File: src/rtl/lu_iter_32b.sv
// lu_iter_32b: multi-cycle, slice-iterative WIDTH-bit logical unit.
// A request (a, b, op) is accepted over a valid/ready channel in IDLE. RUN then
// produces SLICE result bits per clock, least-significant slice first. The full
// result is offered in DONE on a valid/ready response channel until consumed.
// Opcodes: 00 AND, 01 OR, 10 XOR, 11 NOT a (b ignored).
// Optional feature: define LU_ZERO_FLAG_EN to add a registered 'zero' output.
// It is high in DONE iff the result is all zeros.
module lu_iter_32b #(
  parameter int WIDTH = 32,
  parameter int SLICE = 8
) (
  input  logic             clk,
  input  logic             rst_n,
  input  logic             in_valid,
  output logic             in_ready,
  input  logic [WIDTH-1:0] a,
  input  logic [WIDTH-1:0] b,
  input  logic [1:0]       op,
  output logic             out_valid,
  input  logic             out_ready,
  output logic [WIDTH-1:0] result,
  output logic             busy
`ifdef LU_ZERO_FLAG_EN
  ,
  output logic             zero
`endif
);

  localparam int NSLICE = WIDTH / SLICE;
  localparam int CW     = (NSLICE > 1) ? $clog2(NSLICE) : 1;

  typedef enum logic [1:0] {
    S_IDLE = 2'b00,
    S_RUN  = 2'b01,
    S_DONE = 2'b10
  } state_e;

  typedef enum logic [1:0] {
    OP_AND = 2'b00,
    OP_OR  = 2'b01,
    OP_XOR = 2'b10,
    OP_NOT = 2'b11
  } op_e;

  state_e           state;
  logic [CW-1:0]    cnt;
  logic [WIDTH-1:0] a_lat;
  logic [WIDTH-1:0] b_lat;
  op_e              op_lat;
  logic [WIDTH-1:0] full_res;
  logic [SLICE-1:0] cur_slice;
  logic             last_slice;
`ifdef LU_ZERO_FLAG_EN
  logic             zero_acc;
`endif

  // Bitwise function of the latched operands; no carries, so each slice is independent.
  always_comb begin
    // NOTE: every combinational output gets a default first so no path infers a latch.
    full_res = '0;
    case (op_lat)
      OP_AND:  full_res = a_lat & b_lat;
      OP_OR:   full_res = a_lat | b_lat;
      OP_XOR:  full_res = a_lat ^ b_lat;
      OP_NOT:  full_res = ~a_lat;
      default: full_res = '0;
    endcase
  end

  // Select the slice addressed by the counter; constant-index loop avoids variable part-selects.
  always_comb begin
    cur_slice = '0;
    for (int i = 0; i < NSLICE; i++) begin
      if (cnt == CW'(i)) cur_slice = full_res[i*SLICE +: SLICE];
    end
    last_slice = (cnt == CW'(NSLICE - 1));
  end

  // Control FSM with registered handshake outputs, operand latches and result accumulation.
  always_ff @(posedge clk or negedge rst_n) begin
    if (!rst_n) begin
      // NOTE: result and operand latches are plain registers, so they are reset like all other state.
      state     <= S_IDLE;
      cnt       <= '0;
      a_lat     <= '0;
      b_lat     <= '0;
      op_lat    <= OP_AND;
      result    <= '0;
      in_ready  <= 1'b1;
      out_valid <= 1'b0;
      busy      <= 1'b0;
`ifdef LU_ZERO_FLAG_EN
      zero_acc  <= 1'b0;
      zero      <= 1'b0;
`endif
    end else begin
      // NOTE: sequential state uses non-blocking assignments so every register samples pre-edge values.
      case (state)
        S_IDLE: begin
          if (in_valid) begin
            a_lat    <= a;
            b_lat    <= b;
            op_lat   <= op_e'(op);
            result   <= '0;
            cnt      <= '0;
            state    <= S_RUN;
            in_ready <= 1'b0;
            busy     <= 1'b1;
`ifdef LU_ZERO_FLAG_EN
            zero_acc <= 1'b1;
`endif
          end
        end

        S_RUN: begin
          for (int i = 0; i < NSLICE; i++) begin
            if (cnt == CW'(i)) result[i*SLICE +: SLICE] <= cur_slice;
          end
`ifdef LU_ZERO_FLAG_EN
          zero_acc <= zero_acc & (cur_slice == '0);
`endif
          if (last_slice) begin
            cnt       <= '0;
            state     <= S_DONE;
            out_valid <= 1'b1;
`ifdef LU_ZERO_FLAG_EN
            zero      <= zero_acc & (cur_slice == '0);
`endif
          end else begin
            cnt <= cnt + CW'(1);
          end
        end

        S_DONE: begin
          // Hold result and out_valid for as long as the consumer backpressures.
          if (out_ready) begin
            state     <= S_IDLE;
            out_valid <= 1'b0;
            busy      <= 1'b0;
            in_ready  <= 1'b1;
`ifdef LU_ZERO_FLAG_EN
            zero      <= 1'b0;
`endif
          end
        end

        default: begin
          state     <= S_IDLE;
          in_ready  <= 1'b1;
          out_valid <= 1'b0;
          busy      <= 1'b0;
        end
      endcase
    end
  end

endmodule

File: config.mk
export PLATFORM = ihp-sg13g2
export DESIGN_NAME = lu_iter_32b
export DESIGN_NICKNAME = d
export VERILOG_FILES = /design/src/rtl/lu_iter_32b.sv
export SDC_FILE = /design/constraint.sdc
export NUM_CORES = 1
export LEC_CHECK = 0
export BUFFER_PORTS_ARGS = -buffer_cell sg13g2_buf_4
export CAP_MARGIN = 25
export CORE_MARGIN = 25
export CORE_UTILIZATION = 55
export DETAILED_ROUTE_END_ITERATION = 7
export PLACE_DENSITY = 0.85
export SYNTH_ARGS = -nofsm -noshare
export SYNTH_HDL_FRONTEND = slang
export SYNTH_SLANG_ARGS = --single-unit
File: constraint.sdc
create_clock -name clk -period 1.8 [get_ports clk]
set_input_delay 0.18 -clock clk [delete_from_list [all_inputs] [get_ports clk]]
set_output_delay 0.18 -clock clk [all_outputs]
set_load 0.05 [all_outputs]
==> impl_metrics.ini <==
[routing]
drc = 0
wl_metal4_um = 1260
wl_metal2_um = 11300
wl_metal3_um = 9500
viasPerCell = 6.41
dr.first_iter.drc_count = 258
wl_per_cell_um = 28.8
drt-pass1-iter-count = 4
vias = 4909
totalWireLength_um = 22100
postRouteAntennaNets = 0

[clock_tree]
clk_pin_slew_ns = 0.04
cts_setup_buffers = 0
cts_tree = built
cts_buffer_depth = 2
cts_buffers = 17
cts_resized = 0
cts_root_buffer = buf_4
h-tree-depth = 4
cts_hold_buf = 13
clock_latency_ns = 0.34
cts.sinks = 105

[pwr]
p_int_w = 0.00718
ir_worst_vdd_v = 0.0314
swShare = 0.335
combPwrFrac = 0.396
p_clk_frac = 0.117
p_switching_w = 0.00361
leakage_nw = 439
pwr-share-seq = 0.487
power_density_nw_per_um2 = 863

[place]
io_buffer_count = 104
routabilityCongestion = 0.539
dp_hpwl_um = 17200
pre_cts_ws_ns = 0.269

[global_routing]
grt_usage = 0.0877
antenna_found_initial = 0
grt_pass1_wl_um = 34300
grt_max_degree = 17
globalRouteOverflowTotal = 0
grt_pass1_vias = 4971

[sta]
period_share = 0.876
setup_tns_ns = 0
finClkSkew_ns = 0.00456
slew_viol_final = 0
finalHoldViolCount = 0
setup_slack_ns = 0.223
fin_crit_ns = 1.58
max_freq_mhz = 634
setup_violations = 0
worstMarginPinSlew_ns = 0.465
rsz0062_at_grt = false
max-slew-margin-rel = 0.815
drv_fanout = 1

[floorplan]
ioPinCount = 105
die_area_um2 = 34500
start_util = 0.568
taps = 0
dieWidth_um = 186
num_rows = 35
coreArea_um2 = 17800
die_h_um = 186

[worst_setup_path]
critPathMaxFanout = 8
critPathSlowestCell = dfrbpq_1
critPathKind = reg -> reg
ff2ff_setup_slack_ns = 0.22
cp_num_buf_inv = 3
critPathArrivalTime_ns = 1.78
critPathLaunchType = flop
max_stage_delay_ns = 0.26
critPathCaptureType = flop
reg2reg_depth = 8
rr_endpoint = result[22]
startpoint = op_lat[1]
cp_common_cell = buf_1
required_ns = 2.00
path_cells = buf_1 -> buf_1 -> buf_1 -> nor2_2 -> a22oi_1 -> a21oi_1 -> or3_1 -> o21ai_1
r2r-start = op_lat[1]
critical_path_depth = 8
cp-endpoint = result[22]
critical_path.top_delay_family = buffers and inverters

[synthesis]
synth_area_per_cell_um2 = 17.3
syn_nets = 655
synth_top_cells_by_area = dfrbpq_1, mux2_1, o21ai_1
syn_inst = 585
synthTopCellsByCount = dfrbpq_1, o21ai_1, nand2_1
syn_area_um2 = 10100
yosysTopAreaCell = dfrbpq_1
ys_seq_area_frac = 0.508
ys_types = 29
synth_warnings = 1
synthFlopType = dfrbpq_1
ys_seq_elements = 105
synth.most_common_cell = dfrbpq_1
yosys.area.top_type_share = 0.508

[min_path]
holdPathStages = 3
worstHoldPathType = in -> reg

[outcome]
violations = max-fanout violations
status = complete, but fails checks

[layout]
drive_above_1_share = 0.179
final_nets = 831
antennaDiodeCount = 0
syn_to_final_growth_pct = 23.4
final.fill_count = 785

[job]
cap_violations = 0
## per-layer routing
metal | GRT usage | vias up | part of all wire
Metal5 | 0 | - | 0.00068
Metal4 | 0.00369 | 2 | 0.057
Metal3 | 0.133 | 213 | 0.43
Metal2 | 0.225 | 2248 | 0.51
Metal1 | - | 2446 | -
## cells in the final DEF (no fill, tap or decap), types with 8 or more instances in the layout
cell type      instances
dlygate4sd3_1         28
dfrbpq_1             105
or2_1                 21
o21ai_1               94
inv_1                 36
buf_2                  8
buf_1                 56
a221oi_1              15
buf_8                 18
nand2_1               73
a21oi_1               29
mux2_1                57
nor2b_1                8
buf_4                106
nor2_1                45
a21o_1                24
## kinds of logic after synthesis
| logic type | count (synthesis) | synth area share |
|---|---|---|
| AO/OA/AOI/OAI | 163 | 0.163 |
| XOR/XNOR | 2 | 0.00286 |
| buffers and inverters | 72 | 0.0723 |
| flip-flops | 105 | 0.508 |
| multiplexers | 57 | 0.102 |
| AND/OR/NAND/NOR | 186 | 0.152 |
## worst register-to-register path: cells and delay by family, from the launching register on
kind                   cells  stage delay [ns]
AOI/OAI and AO/OA          3             0.34
buffers and inverters      3             0.54
DFF                        1             0.26
and+or+nand+nor            2             0.30
## cell type report
class | instances | area (um^2) | share of cell area
inverters | 30 | 165 | 0.0132
flip-flops and latches | 105 | 5140 | 0.411
clock inverters | 7 | 38.1 | 0.00305
repair buffers | 199 | 2510 | 0.201
multi-input cells | 408 | 4260 | 0.340
clock buffers | 17 | 392 | 0.0313
## metrics by stage
stage | total power [W] | util | cell area [um^2] | hold WS [ns] | instances
floorplan | 0.00831 | - | 10100 | 0.276 | 585
global placement | 0.00923 | 0.651 | 11600 | 0.277 | 714
detailed placement | 0.00945 | 0.651 | 11600 | 0.278 | 714
CTS | 0.0107 | 0.687 | 12300 | 0.000255 | 751
global route | 0.0114 | 0.701 | 12500 | 0.000186 | 766
finish | 0.0108 | 0.701 | 12500 | 0.0188 | 766
## flip-flops by register name, summed over array words and instances (netlist names), 2 cells and up
signal,count
op_lat,2
b_lat,32
result,32
a_lat,32
cnt,2
state,2
## power by group through the flow
stage	registers (W)	clock network, W	logic, W
5_1_grt	0.00537	0.00135	0.00466
6_report	0.00526	0.00126	0.00427
2_1_floorplan	0.00549	0	0.00282
3_5_place_dp	0.00529	0	0.00416
3_3_place_gp	0.00525	0	0.00399
4_1_cts	0.00526	0.00127	0.00422
## how the worst min path moves through the flow
stage / slack, ns / start / end
6_report: 0.02 / a[4] / a_lat[4]
5_1_grt: 0.0002 / b[4] / b_lat[4]
4_1_cts: 0.0003 / b[17] / b_lat[17]
3_5_place_dp: 0.28 / result[21] / result[21]
3_3_place_gp: 0.28 / result[7] / result[7]
2_1_floorplan: 0.28 / rst_n / a_lat[0]
No activity file was read; power rests on OpenSTA's default activity.
